[src/rtl/alu_flags_seq_if.sv]
// Handshake and data bundle for alu_flags_seq: the request side (operands and opcode)
// and the response side (result, flags, busy).
interface alu_flags_seq_if #(
  parameter int N = 32
) ();
  logic         in_valid;
  logic         in_ready;
  logic [N-1:0] A;
  logic [N-1:0] B;
  logic [2:0]   ALUControl;
  logic         set_flags;
  logic         out_valid;
  logic         out_ready;
  logic [N-1:0] result;
  logic [3:0]   flags;
  logic         busy;

  modport master (
    output in_valid, A, B, ALUControl, set_flags, out_ready,
    input  in_ready, out_valid, result, flags, busy
  );

  modport slave (
    input  in_valid, A, B, ALUControl, set_flags, out_ready,
    output in_ready, out_valid, result, flags, busy
  );
endinterface

[src/rtl/alu_flags_seq.sv]
// Registered ALU with persistent NZCV flags: single-cycle add/sub/logic ops,
// carry-chained ADC/SBC, and one-bit-per-cycle logical shifts.
module alu_flags_seq #(
  parameter int N  = 32,
  parameter int SW = $clog2(N)
) (
  input  logic         clk,
  input  logic         reset,
  alu_flags_seq_if.slave bus
);
  localparam logic [0:0] IDLE  = 1'b0;
  localparam logic [0:0] SHIFT = 1'b1;

  logic [0:0]    state_q, state_d;
  logic [SW-1:0] cnt_q, cnt_d;
  logic [N-1:0]  work_q, work_d;
  logic          left_q, left_d;
  logic          sf_q, sf_d;
  logic [N-1:0]  result_q, result_d;
  logic [3:0]    flags_q, flags_d;
  logic          out_valid_q, out_valid_d;

  logic          accept;
  logic [N-1:0]  bop;
  logic          cin;
  logic [N:0]    sum;
  logic          sum_v;
  logic [N-1:0]  lres;
  logic [SW-1:0] shamt;
  logic [N-1:0]  shifted;
  logic          shout;

  assign bus.in_ready  = (state_q == IDLE) && (!out_valid_q || bus.out_ready);
  assign bus.out_valid = out_valid_q;
  assign bus.result    = result_q;
  assign bus.flags     = flags_q;
  assign bus.busy      = (state_q == SHIFT);
  assign accept        = bus.in_valid && bus.in_ready;

  // Shared adder: op[0] selects subtract, op[2] selects the stored carry as carry-in.
  always_comb begin
    bop     = bus.ALUControl[0] ? ~bus.B : bus.B;
    cin     = bus.ALUControl[2] ? flags_q[1] : bus.ALUControl[0];
    sum     = {1'b0, bus.A} + {1'b0, bop} + {{N{1'b0}}, cin};
    sum_v   = (bus.A[N-1] == bop[N-1]) && (sum[N-1] != bus.A[N-1]);
    lres    = bus.ALUControl[0] ? (bus.A | bus.B) : (bus.A & bus.B);
    shamt   = bus.B[SW-1:0];
    shifted = left_q ? {work_q[N-2:0], 1'b0} : {1'b0, work_q[N-1:1]};
    shout   = left_q ? work_q[N-1] : work_q[0];
  end

  always_comb begin
    state_d     = state_q;
    cnt_d       = cnt_q;
    work_d      = work_q;
    left_d      = left_q;
    sf_d        = sf_q;
    result_d    = result_q;
    flags_d     = flags_q;
    out_valid_d = out_valid_q && !bus.out_ready;
    case (state_q)
      IDLE: begin
        if (accept) begin
          case (bus.ALUControl)
            3'b010, 3'b011: begin
              result_d    = lres;
              out_valid_d = 1'b1;
              if (bus.set_flags) flags_d = {lres[N-1], lres == '0, flags_q[1:0]};
            end
            3'b110, 3'b111: begin
              if (shamt == '0) begin
                result_d    = bus.A;
                out_valid_d = 1'b1;
                if (bus.set_flags) flags_d = {bus.A[N-1], bus.A == '0, flags_q[1:0]};
              end else begin
                state_d = SHIFT;
                cnt_d   = shamt;
                work_d  = bus.A;
                left_d  = !bus.ALUControl[0];
                sf_d    = bus.set_flags;
              end
            end
            default: begin
              result_d    = sum[N-1:0];
              out_valid_d = 1'b1;
              if (bus.set_flags) flags_d = {sum[N-1], sum[N-1:0] == '0, sum[N], sum_v};
            end
          endcase
        end
      end
      SHIFT: begin
        work_d = shifted;
        cnt_d  = cnt_q - SW'(1);
        // Final step: the bit leaving now becomes C.
        if (cnt_q == SW'(1)) begin
          state_d     = IDLE;
          result_d    = shifted;
          out_valid_d = 1'b1;
          if (sf_q) flags_d = {shifted[N-1], shifted == '0, shout, flags_q[0]};
        end
      end
      default: state_d = IDLE;
    endcase
  end

  always_ff @(posedge clk or posedge reset) begin
    if (reset) begin
      state_q     <= IDLE;
      cnt_q       <= '0;
      work_q      <= '0;
      left_q      <= 1'b0;
      sf_q        <= 1'b0;
      result_q    <= '0;
      flags_q     <= 4'b0000;
      out_valid_q <= 1'b0;
    end else begin
      state_q     <= state_d;
      cnt_q       <= cnt_d;
      work_q      <= work_d;
      left_q      <= left_d;
      sf_q        <= sf_d;
      result_q    <= result_d;
      flags_q     <= flags_d;
      out_valid_q <= out_valid_d;
    end
  end
endmodule

[src/flat_wrapper.sv]
// flat-port wrapper written by rule: the top's interface ports become plain ports
module alu_flags_seq_flat 
#(
  parameter int N  = 32,
  parameter int SW = $clog2(N)
)
  (clk, reset, bus_in_valid, bus_A, bus_B, bus_ALUControl, bus_set_flags, bus_out_ready, bus_in_ready, bus_out_valid, bus_result, bus_flags, bus_busy);
  alu_flags_seq_if #(.N(N)) bus_i ();
  input  logic clk;
  input  logic reset;
  input wire logic [$bits(bus_i.in_valid)-1:0] bus_in_valid;
  input wire logic [$bits(bus_i.A)-1:0] bus_A;
  input wire logic [$bits(bus_i.B)-1:0] bus_B;
  input wire logic [$bits(bus_i.ALUControl)-1:0] bus_ALUControl;
  input wire logic [$bits(bus_i.set_flags)-1:0] bus_set_flags;
  input wire logic [$bits(bus_i.out_ready)-1:0] bus_out_ready;
  output wire logic [$bits(bus_i.in_ready)-1:0] bus_in_ready;
  output wire logic [$bits(bus_i.out_valid)-1:0] bus_out_valid;
  output wire logic [$bits(bus_i.result)-1:0] bus_result;
  output wire logic [$bits(bus_i.flags)-1:0] bus_flags;
  output wire logic [$bits(bus_i.busy)-1:0] bus_busy;
  assign bus_i.in_valid = bus_in_valid;
  assign bus_i.A = bus_A;
  assign bus_i.B = bus_B;
  assign bus_i.ALUControl = bus_ALUControl;
  assign bus_i.set_flags = bus_set_flags;
  assign bus_i.out_ready = bus_out_ready;
  assign bus_in_ready = bus_i.in_ready;
  assign bus_out_valid = bus_i.out_valid;
  assign bus_result = bus_i.result;
  assign bus_flags = bus_i.flags;
  assign bus_busy = bus_i.busy;
  alu_flags_seq #(.N(N), .SW(SW)) u_core (.clk(clk), .reset(reset), .bus(bus_i));
endmodule
[config.mk]
export PLATFORM = asap7
export DESIGN_NAME = alu_flags_seq_flat
export DESIGN_NICKNAME = d
export VERILOG_FILES = /design/src/rtl/alu_flags_seq_if.sv /design/src/rtl/alu_flags_seq.sv /design/src/flat_wrapper.sv
export SDC_FILE = /design/constraint.sdc
export NUM_CORES = 1
export LEC_CHECK = 0
export BUFFER_PORTS_ARGS = -buffer_cell BUFx4_ASAP7_75t_R
export CORE_AREA = 1 1 18.8 19
export CORNER = TC
export DETAILED_ROUTE_END_ITERATION = 10
export DIE_AREA = 0 0 19.8 20
export PLACE_DENSITY = 0.81
export SLEW_MARGIN = 20
export SYNTH_ARGS = -nofsm -noshare
export SYNTH_HDL_FRONTEND = slang
export SYNTH_SLANG_ARGS = --single-unit
[constraint.sdc]
# times in ps, capacitances in fF
create_clock -name clk -period 1750 [get_ports clk]
set_input_delay 262.5 -clock clk [delete_from_list [all_inputs] [get_ports clk]]
set_output_delay 262.5 -clock clk [all_outputs]
set_load 0.5 [all_outputs]
==> results of run 1 <==
## cells by family (layout without fill, tap and decap cells)
logic type      Yosys count  count (layout)  synth area share (%)
simple gates            371             371                  22.0
flops                    77              77                  18.6
compound gates          496             496                  36.2
fa+ha+maj                15              15                  1.35
xor+xnor                114             114                  11.7
buf+inv                 263             278                  9.99
other cells               1              77                0.0279
## critical path, stage by stage
cell and delay (ps):
BUFx4 43, INVx1 110, AND2x2 52, AOI21x1 16, FAx1 45, FAx1 38, OR5x1 50, OAI21x1 21
AO221x1 53, AOI211x1 34, XNOR2x2 39, OR2x2 19, AND5x1 42, AND5x1 43, AND5x1 43, OA21x2 22
## cell usage in the layout, fill, tap and decap left out, drive strengths merged, types with 9 or more instances in the layout
cell type  Yosys  layout
OAI21         20      20
AND5           9       9
AO21         148     148
AND2          82      82
MAJ           13      13
XOR2          41      41
OA21         103     103
OA211         62      62
AND4          17      17
NAND2         53      53
BUF          118     128
XNOR2         73      73
OR2           29      29
AOI211        10      10
OR3           48      48
INV          145     150
TIEHI          1      77
AO221         71      71
DFFASRHQN     77      77
OR4           29      29
AND3          24      24
AOI21         34      34
NOR2          62      62
AO22          13      13
## metrics by stage
| step | instance area (µm²) | power [mW] | hold WS [ps] | instances | worst slack [ps] |
|---|---|---|---|---|---|
| 2_1_floorplan | 160 | 0.338 | 55.0 | 1413 | 758 |
| 3_3_place_gp | 166 | 0.387 | 57.3 | 1542 | 804 |
| 3_5_place_dp | 166 | 0.390 | 57.8 | 1542 | 791 |
| 4_1_cts | 168 | 0.422 | 56.9 | 1558 | 859 |
| 5_1_grt | 168 | 0.438 | 57.6 | 1560 | 833 |
| 6_report | 168 | 0.424 | 56.3 | 1560 | 848 |
## metal layers
| layer | wire length, µm | track usage (%) |
|---|---|---|
| M3 | 1920 | 23.3 |
| M6 | 1 | 0 |
| M4 | 723 | 3.28 |
| M5 | 98 | 2.19 |
| M2 | 1320 | 29.7 |
| M7 | 0 | 0 |
## sequential cells by signal (all words and copies together), names as in the netlist
register,flops
u_core.bus.busy,1
u_core.bus.flags,4
u_core.bus.out_valid,1
u_core.bus.result,32
u_core.cnt_q,5
u_core.left_q,1
u_core.sf_q,1
u_core.work_q,32
## power groups by stage
stage                     logic [mW]  registers (mW)  clock network (mW)
after detailed placement       0.276           0.114                   0
after CTS                      0.276           0.113              0.0327
after global placement         0.273           0.114                   0
final                          0.278           0.113              0.0328
after floorplan                0.229           0.109                   0
after global routing           0.289           0.115              0.0342
## path summary, 6_finish.rpt
check | from | to | slack [ps] | cells past startpoint
setup / recovery | bus_ALUControl[2] | u_core.bus.flags[2] | 848 | 16
hold reg to reg | u_core.bus.result[31] | u_core.bus.result[31] | 56 | 1
setup reg to reg | u_core.bus.flags[1] | u_core.bus.flags[2] | 1169 | 14
min in group asynchronous | reset | u_core.bus.result[2] | 221 | 3
hold / removal | u_core.bus.result[31] | u_core.bus.result[31] | 56 | 1
max in group asynchronous | reset | u_core.work_q[13] | 1420 | 5
## layout make-up
class                      count  share of cell area, %
sequential                    77                   17.3
multi-input combinational    996                   66.3
clock inverter                 5                  0.242
tap                          132                   2.28
tie                           77                   2.00
timing repair buffer         117                   7.34
inverter                     145                   3.81
clock buffer                  11                  0.710
==> impl_metrics.xml, run 1 <==
<?xml version="1.0" encoding="UTF-8"?>
<metrics>
  <group name="run_status">
    <metric name="run_status" unit="">completed</metric>
  </group>
  <group name="pwr">
    <metric name="static-leakage-power" unit="nW">119</metric>
    <metric name="clock_power_share" unit="%">7.7</metric>
    <metric name="power.net_switching" unit="mW">0.177</metric>
    <metric name="power_internal" unit="mW">0.247</metric>
    <metric name="power.ir.vdd_worst" unit="mV">1.09</metric>
    <metric name="share_seq_of_total_power" unit="%">26.6</metric>
    <metric name="power.density" unit="nW/µm²">2520</metric>
    <metric name="p_comb_share" unit="%">65.6</metric>
    <metric name="switching_share" unit="%">41.8</metric>
  </group>
  <group name="yosys">
    <metric name="avgSynthCellArea" unit="µm²">0.117</metric>
    <metric name="yosysTopAreaCellShare" unit="%">18.6</metric>
    <metric name="ys_dominant_reg_cell" unit="">DFFASRHQNx1</metric>
    <metric name="ys.warnings.count" unit="">1</metric>
    <metric name="yosys.cell_count.top_type" unit="">AO21x1</metric>
    <metric name="synth_sequential_area_ratio" unit="%">18.6</metric>
    <metric name="post_syn_area" unit="µm²">157</metric>
    <metric name="synthDistinctLibCells" unit="">48</metric>
    <metric name="post_synth_most_frequent_cells" unit="">AO21x1 (147), INVx1 (142), OA21x2 (103), BUFx2 (98), AND2x2 (81)</metric>
    <metric name="syn-instance-count" unit="">1337</metric>
    <metric name="yosysTopAreaCell" unit="">DFFASRHQNx1</metric>
    <metric name="synth.ff_latch_count" unit="">77</metric>
    <metric name="asyncSetResetFlopFracSynth" unit="%">100</metric>
    <metric name="synth.area.top_cells" unit="">DFFASRHQNx1 (19%), AO21x1 (8.2%), XNOR2x2 (6.9%), OA21x2 (6.7%), AO221x1 (6.6%)</metric>
  </group>
  <group name="sta">
    <metric name="finalMaxSlewViolations" unit="">0</metric>
    <metric name="finalHoldViolCount" unit="">0</metric>
    <metric name="rsz0062_at_grt" unit="">no</metric>
    <metric name="timing.clock.skew" unit="ps">5.77</metric>
    <metric name="max_slew.worst_pin.slew" unit="ps">226</metric>
    <metric name="setup_viol" unit="">0</metric>
    <metric name="post-route-min-period" unit="ps">902</metric>
    <metric name="totalNegativeSetupSlack" unit="ps">0</metric>
    <metric name="min_period_over_period" unit="%">51.5</metric>
    <metric name="slew_margin_rel" unit="%">29.3</metric>
    <metric name="achievable-frequency" unit="MHz">1110</metric>
  </group>
  <group name="global_routing">
    <metric name="global_route_wire_length_before_repair" unit="µm">6100</metric>
    <metric name="grt_start_max_net_pins" unit="">111</metric>
    <metric name="global_route.overflow_total" unit="">0</metric>
    <metric name="grt_pass1_vias" unit="">11472</metric>
    <metric name="global_route.usage.total" unit="%">12.0</metric>
  </group>
  <group name="clock_network">
    <metric name="insertion_delay" unit="ps">66</metric>
    <metric name="clock_path_buffers" unit="">2</metric>
    <metric name="cts_post_setup_buffers_inserted" unit="">0</metric>
    <metric name="cts_root_buffer" unit="">BUFx4</metric>
    <metric name="clock_sink_count" unit="">77</metric>
    <metric name="hold_buffers" unit="">0</metric>
    <metric name="ctsResizeCount" unit="">0</metric>
    <metric name="tritoncts.num_buffers" unit="">9</metric>
    <metric name="cts-htree-levels" unit="">3</metric>
    <metric name="clk_pin_slew" unit="ps">23</metric>
    <metric name="tritoncts_clock_tree" unit="">done</metric>
  </group>
  <group name="routing">
    <metric name="drt_iter0_markers" unit="">496</metric>
    <metric name="post_route_drc_violation_count" unit="">0</metric>
    <metric name="via_per_inst" unit="">8.54</metric>
    <metric name="drtAntennaViolNets" unit="">0</metric>
    <metric name="final_routed_wirelength_across_all_metal_layers" unit="µm">4060</metric>
    <metric name="drt-wirelength-per-cell" unit="µm">2.60</metric>
    <metric name="detailedRoute.firstPassIterationCount" unit="">4</metric>
    <metric name="via_count" unit="">13319</metric>
  </group>
  <group name="critical_path">
    <metric name="kind_of_launch_point_of_the_worst_setup_path" unit="">input port</metric>
    <metric name="crit_path_category" unit="">input port to register</metric>
    <metric name="worstPathRequired" unit="ps">1797</metric>
    <metric name="critPathMaxFanout" unit="">33</metric>
    <metric name="worst_setup_path_end_kind" unit="">register</metric>
    <metric name="worst_ep_arrival_time" unit="ps">949</metric>
  </group>
  <group name="final_layout">
    <metric name="postLayoutCoreUtil" unit="%">53.2</metric>
    <metric name="drive_above_1_share" unit="%">38.8</metric>
    <metric name="num_antenna_cells" unit="">0</metric>
    <metric name="area.sequential" unit="µm²">29.2</metric>
    <metric name="finalNetCount" unit="">1497</metric>
    <metric name="nFillCells" unit="">1664</metric>
    <metric name="layout-area-overhead-vs-synth" unit="%">7.62</metric>
    <metric name="area_of_the_multi_input_gates" unit="µm²">112</metric>
  </group>
  <group name="placement">
    <metric name="gp_routability_congestion" unit="">0.637</metric>
    <metric name="port_buffers" unit="">110</metric>
    <metric name="dp_hpwl" unit="µm">3090</metric>
  </group>
  <group name="hold_path">
    <metric name="hold_path.class" unit="">register to register</metric>
  </group>
  <group name="floorplanning">
    <metric name="floorplan.rows" unit="">66</metric>
    <metric name="initial_core_util" unit="%">49.4</metric>
    <metric name="dieWidth" unit="µm">19.8</metric>
    <metric name="die_outline_area" unit="µm²">396</metric>
    <metric name="die_h" unit="µm">20</metric>
    <metric name="core" unit="µm²">317</metric>
    <metric name="ios" unit="">111</metric>
  </group>
  <group name="flow_run">
    <metric name="cap_viol_max_count" unit="">0</metric>
  </group>
</metrics>
Note: power is estimated with default switching activity, not from simulation.
==> inputs of run 2 (changes only) <==
--- a/config.mk
+++ b/config.mk
@@ -5,12 +5,13 @@
 export SDC_FILE = /design/constraint.sdc
 export NUM_CORES = 1
 export LEC_CHECK = 0
+export ABC_AREA = 1
 export BUFFER_PORTS_ARGS = -buffer_cell BUFx4_ASAP7_75t_R
-export CORE_AREA = 1 1 18.8 19
+export CORE_AREA = 1 1 18.1 18.3
 export CORNER = TC
 export DETAILED_ROUTE_END_ITERATION = 10
-export DIE_AREA = 0 0 19.8 20
-export PLACE_DENSITY = 0.81
+export DIE_AREA = 0 0 19.1 19.3
+export PLACE_DENSITY = 0.84
 export SLEW_MARGIN = 20
 export SYNTH_ARGS = -nofsm -noshare
 export SYNTH_HDL_FRONTEND = slang
==> constraint.sdc (replaced) <==
# times in ps, capacitances in fF
create_clock -name clk -period 760 [get_ports clk]
set_input_delay 114 -clock clk [delete_from_list [all_inputs] [get_ports clk]]
set_output_delay 114 -clock clk [all_outputs]
set_load 0.5 [all_outputs]
==> impl_metrics.xml, run 2 <==
<?xml version="1.0" encoding="UTF-8"?>
<metrics>
  <group name="floorplanning">
    <metric name="core" unit="µm²">290</metric>
    <metric name="die_h" unit="µm">19.3</metric>
    <metric name="ios" unit="">111</metric>
    <metric name="die_outline_area" unit="µm²">369</metric>
    <metric name="floorplan.rows" unit="">63</metric>
    <metric name="initial_core_util" unit="%">49.4</metric>
    <metric name="dieWidth" unit="µm">19.1</metric>
  </group>
  <group name="critical_path">
    <metric name="r2r_slack" unit="ps">287</metric>
    <metric name="crit_path_category" unit="">input port to register</metric>
    <metric name="r2r-start" unit="">u_core.bus.flags[1]</metric>
    <metric name="worst-r2r-cell-count" unit="">18</metric>
    <metric name="critPathMaxFanout" unit="">41</metric>
    <metric name="worst_ep_arrival_time" unit="ps">590</metric>
    <metric name="worst_r2r_endpoint" unit="">u_core.bus.flags[2]</metric>
    <metric name="worst_setup_path_end_kind" unit="">register</metric>
    <metric name="kind_of_launch_point_of_the_worst_setup_path" unit="">input port</metric>
    <metric name="worstPathRequired" unit="ps">806</metric>
  </group>
  <group name="placement">
    <metric name="dp_hpwl" unit="µm">2910</metric>
    <metric name="place_inst" unit="">1478</metric>
    <metric name="preCtsSetupSlack" unit="ps">155</metric>
    <metric name="gp_routability_congestion" unit="">0.629</metric>
    <metric name="port_buffers" unit="">110</metric>
  </group>
  <group name="hold_path">
    <metric name="worst_hold_path.num_cells" unit="">1</metric>
    <metric name="hold_path.class" unit="">register to register</metric>
    <metric name="timing.hold.worst.start" unit="">u_core.bus.result[29]</metric>
    <metric name="hold_path_end" unit="">u_core.bus.result[29]</metric>
  </group>
  <group name="yosys">
    <metric name="yosysTopAreaCell" unit="">DFFASRHQNx1</metric>
    <metric name="post_synth_most_frequent_cells" unit="">INVx1 (174), NOR2x1 (173), NAND2x1 (99), AO21x1 (92), OAI21x1 (86)</metric>
    <metric name="synthDistinctLibCells" unit="">39</metric>
    <metric name="syn-instance-count" unit="">1226</metric>
    <metric name="synth.ff_latch_count" unit="">77</metric>
    <metric name="ys.warnings.count" unit="">1</metric>
    <metric name="yosysTopAreaCellShare" unit="%">20.3</metric>
    <metric name="post_syn_area" unit="µm²">144</metric>
    <metric name="asyncSetResetFlopFracSynth" unit="%">100</metric>
    <metric name="avgSynthCellArea" unit="µm²">0.117</metric>
    <metric name="synth.area.top_cells" unit="">DFFASRHQNx1 (20%), NOR2x1 (11%), XOR2x2 (9.3%), OAI21x1 (7.0%), NAND2x1 (6.0%)</metric>
    <metric name="yosys.cell_count.top_type" unit="">INVx1</metric>
    <metric name="ys_dominant_reg_cell" unit="">DFFASRHQNx1</metric>
    <metric name="synth_sequential_area_ratio" unit="%">20.3</metric>
  </group>
  <group name="routing">
    <metric name="via_count" unit="">11122</metric>
    <metric name="drtAntennaViolNets" unit="">0</metric>
    <metric name="post_route_drc_violation_count" unit="">0</metric>
    <metric name="via_per_inst" unit="">7.43</metric>
    <metric name="final_routed_wirelength_across_all_metal_layers" unit="µm">3460</metric>
    <metric name="detailedRoute.firstPassIterationCount" unit="">4</metric>
    <metric name="drt_iter0_markers" unit="">287</metric>
    <metric name="drt-wirelength-per-cell" unit="µm">2.31</metric>
  </group>
  <group name="clock_network">
    <metric name="hold_buffers" unit="">0</metric>
    <metric name="cts_root_buffer" unit="">BUFx4</metric>
    <metric name="clock_path_buffers" unit="">2</metric>
    <metric name="clock_sink_count" unit="">77</metric>
    <metric name="tritoncts_clock_tree" unit="">done</metric>
    <metric name="ctsResizeCount" unit="">0</metric>
    <metric name="insertion_delay" unit="ps">66</metric>
    <metric name="clk_pin_slew" unit="ps">24</metric>
    <metric name="tritoncts.num_buffers" unit="">9</metric>
    <metric name="cts-htree-levels" unit="">3</metric>
    <metric name="cts_post_setup_buffers_inserted" unit="">0</metric>
  </group>
  <group name="sta">
    <metric name="rsz0062_at_grt" unit="">no</metric>
    <metric name="timing.clock.skew" unit="ps">4.85</metric>
    <metric name="timing.final.ws_setup" unit="ps">215</metric>
    <metric name="totalNegativeSetupSlack" unit="ps">0</metric>
    <metric name="slew_margin_rel" unit="%">19.9</metric>
    <metric name="min_period_over_period" unit="%">71.6</metric>
    <metric name="finalHoldViolCount" unit="">0</metric>
    <metric name="post-route-min-period" unit="ps">545</metric>
    <metric name="max_slew.worst_pin.slew" unit="ps">256</metric>
    <metric name="finalMaxSlewViolations" unit="">0</metric>
    <metric name="setup_viol" unit="">0</metric>
    <metric name="achievable-frequency" unit="MHz">1840</metric>
  </group>
  <group name="final_layout">
    <metric name="finalNetCount" unit="">1439</metric>
    <metric name="layout_commonest_cell" unit="">NOR2x1</metric>
    <metric name="num_antenna_cells" unit="">0</metric>
    <metric name="final-instance-count-excl-fill" unit="">1496</metric>
    <metric name="drive_above_1_share" unit="%">28.2</metric>
    <metric name="layout-area-overhead-vs-synth" unit="%">10.9</metric>
    <metric name="mostFrequentLayoutCells" unit="">NOR2x1 (173), INVx1 (172), BUFx4 (119), NAND2x1 (99), AO21x1 (92)</metric>
  </group>
  <group name="global_routing">
    <metric name="global_route.usage.total" unit="%">11.3</metric>
    <metric name="grt_pass1_vias" unit="">9907</metric>
    <metric name="global_route.overflow_total" unit="">0</metric>
    <metric name="grt_start_max_net_pins" unit="">78</metric>
    <metric name="global_route_wire_length_before_repair" unit="µm">5230</metric>
  </group>
  <group name="pwr">
    <metric name="power.ir.vdd_worst" unit="mV">3.33</metric>
    <metric name="static-leakage-power" unit="nW">106</metric>
    <metric name="power.density" unit="nW/µm²">6220</metric>
    <metric name="p_total" unit="mW">0.989</metric>
  </group>
  <group name="flow_run">
    <metric name="cap_viol_max_count" unit="">0</metric>
  </group>
  <group name="run_status">
    <metric name="run_status" unit="">completed</metric>
  </group>
</metrics>
## run 2: cell count changes in the layout (fill, tap and decap cells not counted), sizes merged, moves of 35 or more
cell   previous run  this run
AND2             82        47
AO21            148        92
AO221            71        34
INV             150       193
NAND2            53       117
NOR2             62       198
OA21            103        23
OA211            62         1
OAI21            20        86
OR3              48         5
XNOR2            73         3
XOR2             41        91
## run 2: worst max-delay path, stage by stage
cell and delay [ps]:
BUFx4 49, BUFx3 71, NOR2x1 39, NOR2x2 24
XOR2x2 36, NOR2x1 23, NAND2x1 20, NOR2x1 26
AOI21x1 22, INVx1 14, OAI21x1 13, NAND2x1 26
OAI21x1 17, NOR2x1 14, NAND2x1 12, OAI21x1 14
AOI21x1 12, AOI21x1 18
## run 2: cell type report
cell class	count	area (µm²)
Clock inverter	6	0.569
Inverter	187	8.41
Clock buffer	10	1.09
Tie cell	77	3.37
Timing Repair Buffer	120	12.6
Multi-Input combinational cell	893	100
Tap cell	126	3.67
Fill cell	1470	131
Sequential cell	77	29.2
## run 2: worst max-delay path by stage
stage,startpoint,endpoint,slack [ps]
floorplan,bus_ALUControl[0],u_core.bus.flags[2],188
global placement,bus_ALUControl[0],u_core.bus.flags[2],165
detailed placement,bus_ALUControl[0],u_core.bus.flags[2],155
CTS,bus_ALUControl[0],u_core.bus.flags[2],229
global route,bus_ALUControl[0],u_core.bus.flags[2],202
finish,bus_ALUControl[0],u_core.bus.flags[2],215
## run 2: logic make-up (layout without fill, tap and decap cells)
kind of cell	after synthesis	count (layout)	synth area share, %
and+or+nand+nor	422	422	28.9
AOI/OAI and AO/OA	342	342	27.1
buffers and inverters	255	323	9.78
xor gates and xnor gates	94	94	10.6
DFF	77	77	20.3
adders and majority gates	35	35	3.30
other	1	77	0.0305
## run 2: report_power, final
part | switching (mW) | total [mW] | internal (mW)
sequential | 0.0430 | 0.245 | 0.202
clock | 0.0464 | 0.0765 | 0.0301
combinational | 0.362 | 0.667 | 0.305
total | 0.451 | 0.989 | 0.538
## run 2: stage by stage
stage | utilization [%] | hold WS, ps | area [µm²]
5_1_grt | 54.8 | 59.6 | 159
3_5_place_dp | 54.0 | 58.2 | 157
6_report | 54.8 | 57.7 | 159
4_1_cts | 54.6 | 57.3 | 158
3_3_place_gp | 54.0 | 57.2 | 157
2_1_floorplan | - | 54.8 | 147
## run 2: layer usage
layer / share of wire (%) / GRT usage, % / routed length [µm] / vias up
M5: 3.4 / 2.71 / 119 / 0
M7: 0 / 0 / 0 / -
M1: - / - / - / 4193
M4: 14 / 2.35 / 496 / 96
M3: 49 / 22.9 / 1680 / 848
M2: 34 / 27.0 / 1160 / 5985
M6: 0 / 0 / 0 / 0
==> inputs of run 3 (changes only) <==
==> constraint.sdc (replaced) <==
# times in ps, capacitances in fF
create_clock -name clk -period 480 [get_ports clk]
set_input_delay 72 -clock clk [delete_from_list [all_inputs] [get_ports clk]]
set_output_delay 72 -clock clk [all_outputs]
set_load 0.5 [all_outputs]
==> impl_metrics.xml, run 3 (same netlist as run 2, synthesis figures left out) <==
<?xml version="1.0" encoding="UTF-8"?>
<metrics>
  <group name="run_status">
    <metric name="run_status" unit="">completed</metric>
  </group>
  <group name="clock_network">
    <metric name="clock_path_buffers" unit="">2</metric>
    <metric name="cts_root_buffer" unit="">BUFx4</metric>
    <metric name="cts_post_setup_buffers_inserted" unit="">0</metric>
    <metric name="ctsResizeCount" unit="">0</metric>
    <metric name="cts-htree-levels" unit="">3</metric>
    <metric name="hold_buffers" unit="">0</metric>
    <metric name="tritoncts_clock_tree" unit="">done</metric>
    <metric name="clock_sink_count" unit="">77</metric>
    <metric name="clk_pin_slew" unit="ps">14</metric>
    <metric name="insertion_delay" unit="ps">65</metric>
    <metric name="tritoncts.num_buffers" unit="">9</metric>
  </group>
  <group name="floorplanning">
    <metric name="core" unit="µm²">290</metric>
    <metric name="ios" unit="">111</metric>
    <metric name="floorplan.rows" unit="">63</metric>
    <metric name="die_outline_area" unit="µm²">369</metric>
    <metric name="die_h" unit="µm">19.3</metric>
    <metric name="dieWidth" unit="µm">19.1</metric>
    <metric name="initial_core_util" unit="%">49.4</metric>
  </group>
  <group name="pwr">
    <metric name="power_internal" unit="mW">0.951</metric>
    <metric name="clock_power_share" unit="%">10.3</metric>
    <metric name="share_seq_of_total_power" unit="%">23.4</metric>
    <metric name="static-leakage-power" unit="nW">121</metric>
    <metric name="power.net_switching" unit="mW">0.728</metric>
    <metric name="switching_share" unit="%">43.3</metric>
    <metric name="power.density" unit="nW/µm²">9900</metric>
    <metric name="p_total" unit="mW">1.68</metric>
    <metric name="power.ir.vdd_worst" unit="mV">4.42</metric>
    <metric name="p_comb_share" unit="%">66.3</metric>
  </group>
  <group name="critical_path">
    <metric name="critPathMostFrequentCell" unit="">AOI21x1</metric>
    <metric name="worst-path-stages" unit="">16</metric>
    <metric name="worstPathBufferInverterCount" unit="">1</metric>
    <metric name="worst_ep_arrival_time" unit="ps">487</metric>
    <metric name="critical-path-max-stage-delay" unit="ps">65</metric>
    <metric name="kind_of_launch_point_of_the_worst_setup_path" unit="">register</metric>
    <metric name="worst_setup_path_end_kind" unit="">register</metric>
    <metric name="worst-r2r-cell-count" unit="">16</metric>
    <metric name="crit_path_category" unit="">register to register</metric>
    <metric name="critPathTopFamily" unit="">compound AO/OA/AOI/OAI gates</metric>
    <metric name="r2r-start" unit="">u_core.bus.flags[1]</metric>
    <metric name="timing.critical_path.slowest_stage_cell" unit="">DFFASRHQNx1</metric>
    <metric name="worstPathRequired" unit="ps">525</metric>
    <metric name="critPathMaxFanout" unit="">3</metric>
    <metric name="worst_r2r_endpoint" unit="">u_core.bus.flags[2]</metric>
    <metric name="r2r_slack" unit="ps">38</metric>
    <metric name="worstPathCellList" unit="">AO21x1 -&gt; FAx1 -&gt; FAx1 -&gt; INVx1 -&gt; NAND3x1 -&gt; AOI21x1 -&gt; AOI21x1 -&gt; OAI21x1 -&gt; AOI21x1 -&gt; XOR2x2 -&gt; NAND2x1 -&gt; NOR2x1 -&gt; NAND3x1 -&gt; OAI21x1 -&gt; AOI21x1 -&gt; AOI21x1</metric>
  </group>
  <group name="routing">
    <metric name="final_routed_wirelength_across_all_metal_layers" unit="µm">3580</metric>
    <metric name="length_of_routed_m4_wiring" unit="µm">511</metric>
    <metric name="detailedRoute.firstPassIterationCount" unit="">4</metric>
    <metric name="routed-wl-m3" unit="µm">1800</metric>
    <metric name="drtAntennaViolNets" unit="">0</metric>
    <metric name="drt-wirelength-per-cell" unit="µm">2.24</metric>
    <metric name="route.layer.m2.wl" unit="µm">1140</metric>
    <metric name="via_per_inst" unit="">7.23</metric>
    <metric name="post_route_drc_violation_count" unit="">0</metric>
    <metric name="drt_iter0_markers" unit="">302</metric>
    <metric name="via_count" unit="">11583</metric>
  </group>
  <group name="placement">
    <metric name="preCtsSetupSlack" unit="ps">-9.94</metric>
    <metric name="place_inst" unit="">1586</metric>
    <metric name="gp_routability_congestion" unit="">0.645</metric>
    <metric name="dp_hpwl" unit="µm">3070</metric>
    <metric name="port_buffers" unit="">110</metric>
  </group>
  <group name="global_routing">
    <metric name="grt_start_max_net_pins" unit="">51</metric>
    <metric name="grt_pass1_vias" unit="">10602</metric>
    <metric name="global_route.usage.total" unit="%">11.9</metric>
    <metric name="global_route_wire_length_before_repair" unit="µm">5530</metric>
    <metric name="global_route.overflow_total" unit="">0</metric>
  </group>
  <group name="hold_path">
    <metric name="hold_path.class" unit="">input port to register</metric>
    <metric name="hold_path_end" unit="">u_core.sf_q</metric>
    <metric name="timing.hold.worst.start" unit="">bus_set_flags</metric>
    <metric name="worst_hold_path.num_cells" unit="">2</metric>
  </group>
  <group name="final_layout">
    <metric name="nFillCells" unit="">1453</metric>
    <metric name="mostFrequentLayoutCells" unit="">NOR2x1 (173), INVx1 (172), BUFx4 (111), BUFx3 (104), NAND2x1 (99)</metric>
    <metric name="finalNetCount" unit="">1545</metric>
    <metric name="layout_commonest_cell" unit="">NOR2x1</metric>
    <metric name="drive_above_1_share" unit="%">33.4</metric>
    <metric name="final-instance-count-excl-fill" unit="">1602</metric>
    <metric name="layout-area-overhead-vs-synth" unit="%">18.2</metric>
    <metric name="num_antenna_cells" unit="">0</metric>
  </group>
  <group name="sta">
    <metric name="max_slew.worst_pin.slew" unit="ps">197</metric>
    <metric name="timing.clock.skew" unit="ps">3.74</metric>
    <metric name="slew_margin_rel" unit="%">38.5</metric>
    <metric name="setup_viol" unit="">0</metric>
    <metric name="rsz0062_at_grt" unit="">no</metric>
    <metric name="finalMaxSlewViolations" unit="">0</metric>
    <metric name="achievable-frequency" unit="MHz">2260</metric>
    <metric name="min_period_over_period" unit="%">92.1</metric>
    <metric name="finalHoldViolCount" unit="">0</metric>
    <metric name="post-route-min-period" unit="ps">442</metric>
    <metric name="timing.final.ws_setup" unit="ps">38.0</metric>
  </group>
  <group name="flow_run">
    <metric name="cap_viol_max_count" unit="">0</metric>
  </group>
</metrics>
run 3: cell count changes in the layout (fill, tap and decap cells not counted), sizes merged:
cell / previous run / this run
INV: 193 / 189
BUF: 130 / 240
run 3: through the flow:
| stage | utilization [%] | hold WS, ps | cell area (µm²) | setup TNS (ps) |
|---|---|---|---|---|
| after floorplan | - | 54.8 | 147 | -12.5 |
| after global placement | 57.5 | 58.7 | 167 | -5.63 |
| after detailed placement | 57.5 | 59.0 | 167 | -18.6 |
| after CTS | 58.4 | 37.7 | 170 | 0 |
| after global routing | 58.4 | 36.3 | 170 | 0 |
| final | 58.4 | 38.7 | 170 | 0 |
run 3: power by group through the flow:
stage	Combinational [mW]	Clock (mW)	Sequential, mW
floorplan	0.877	0	0.381
global placement	1.09	0	0.394
detailed placement	1.10	0	0.394
CTS	1.11	0.173	0.392
global route	1.16	0.180	0.398
finish	1.11	0.173	0.393
run 3: worst max-delay path by stage:
stage / startpoint / endpoint / slack (ps)
after floorplan: bus_ALUControl[0] / u_core.bus.flags[2] / -12
after global placement: bus_ALUControl[0] / u_core.bus.flags[2] / -4
after detailed placement: bus_ALUControl[0] / u_core.bus.flags[2] / -10
after CTS: u_core.bus.flags[1] / u_core.bus.flags[2] / 41
after global routing: u_core.bus.flags[1] / u_core.bus.flags[2] / 21
final: u_core.bus.flags[1] / u_core.bus.flags[2] / 38
run 3: routing by layer:
layer / part of all wire, % / track usage (%)
M4: 14 / 2.27
M3: 50 / 25.1
M7: 0 / 0
M5: 3.5 / 2.92
M2: 32 / 27.1
M6: 0.084 / 0
run 3: final cells by class:
class	instances	area, µm²	share of cell area (%)
multi-input cells	893	100	59.1
flip-flops and latches	77	29.2	17.2
repair buffers	226	22.1	13.0
inverters	187	8.41	4.96
well taps	126	3.67	2.17
tie cells	77	3.37	1.99
clock buffers	14	2.43	1.44
clock inverters	2	0.175	0.103
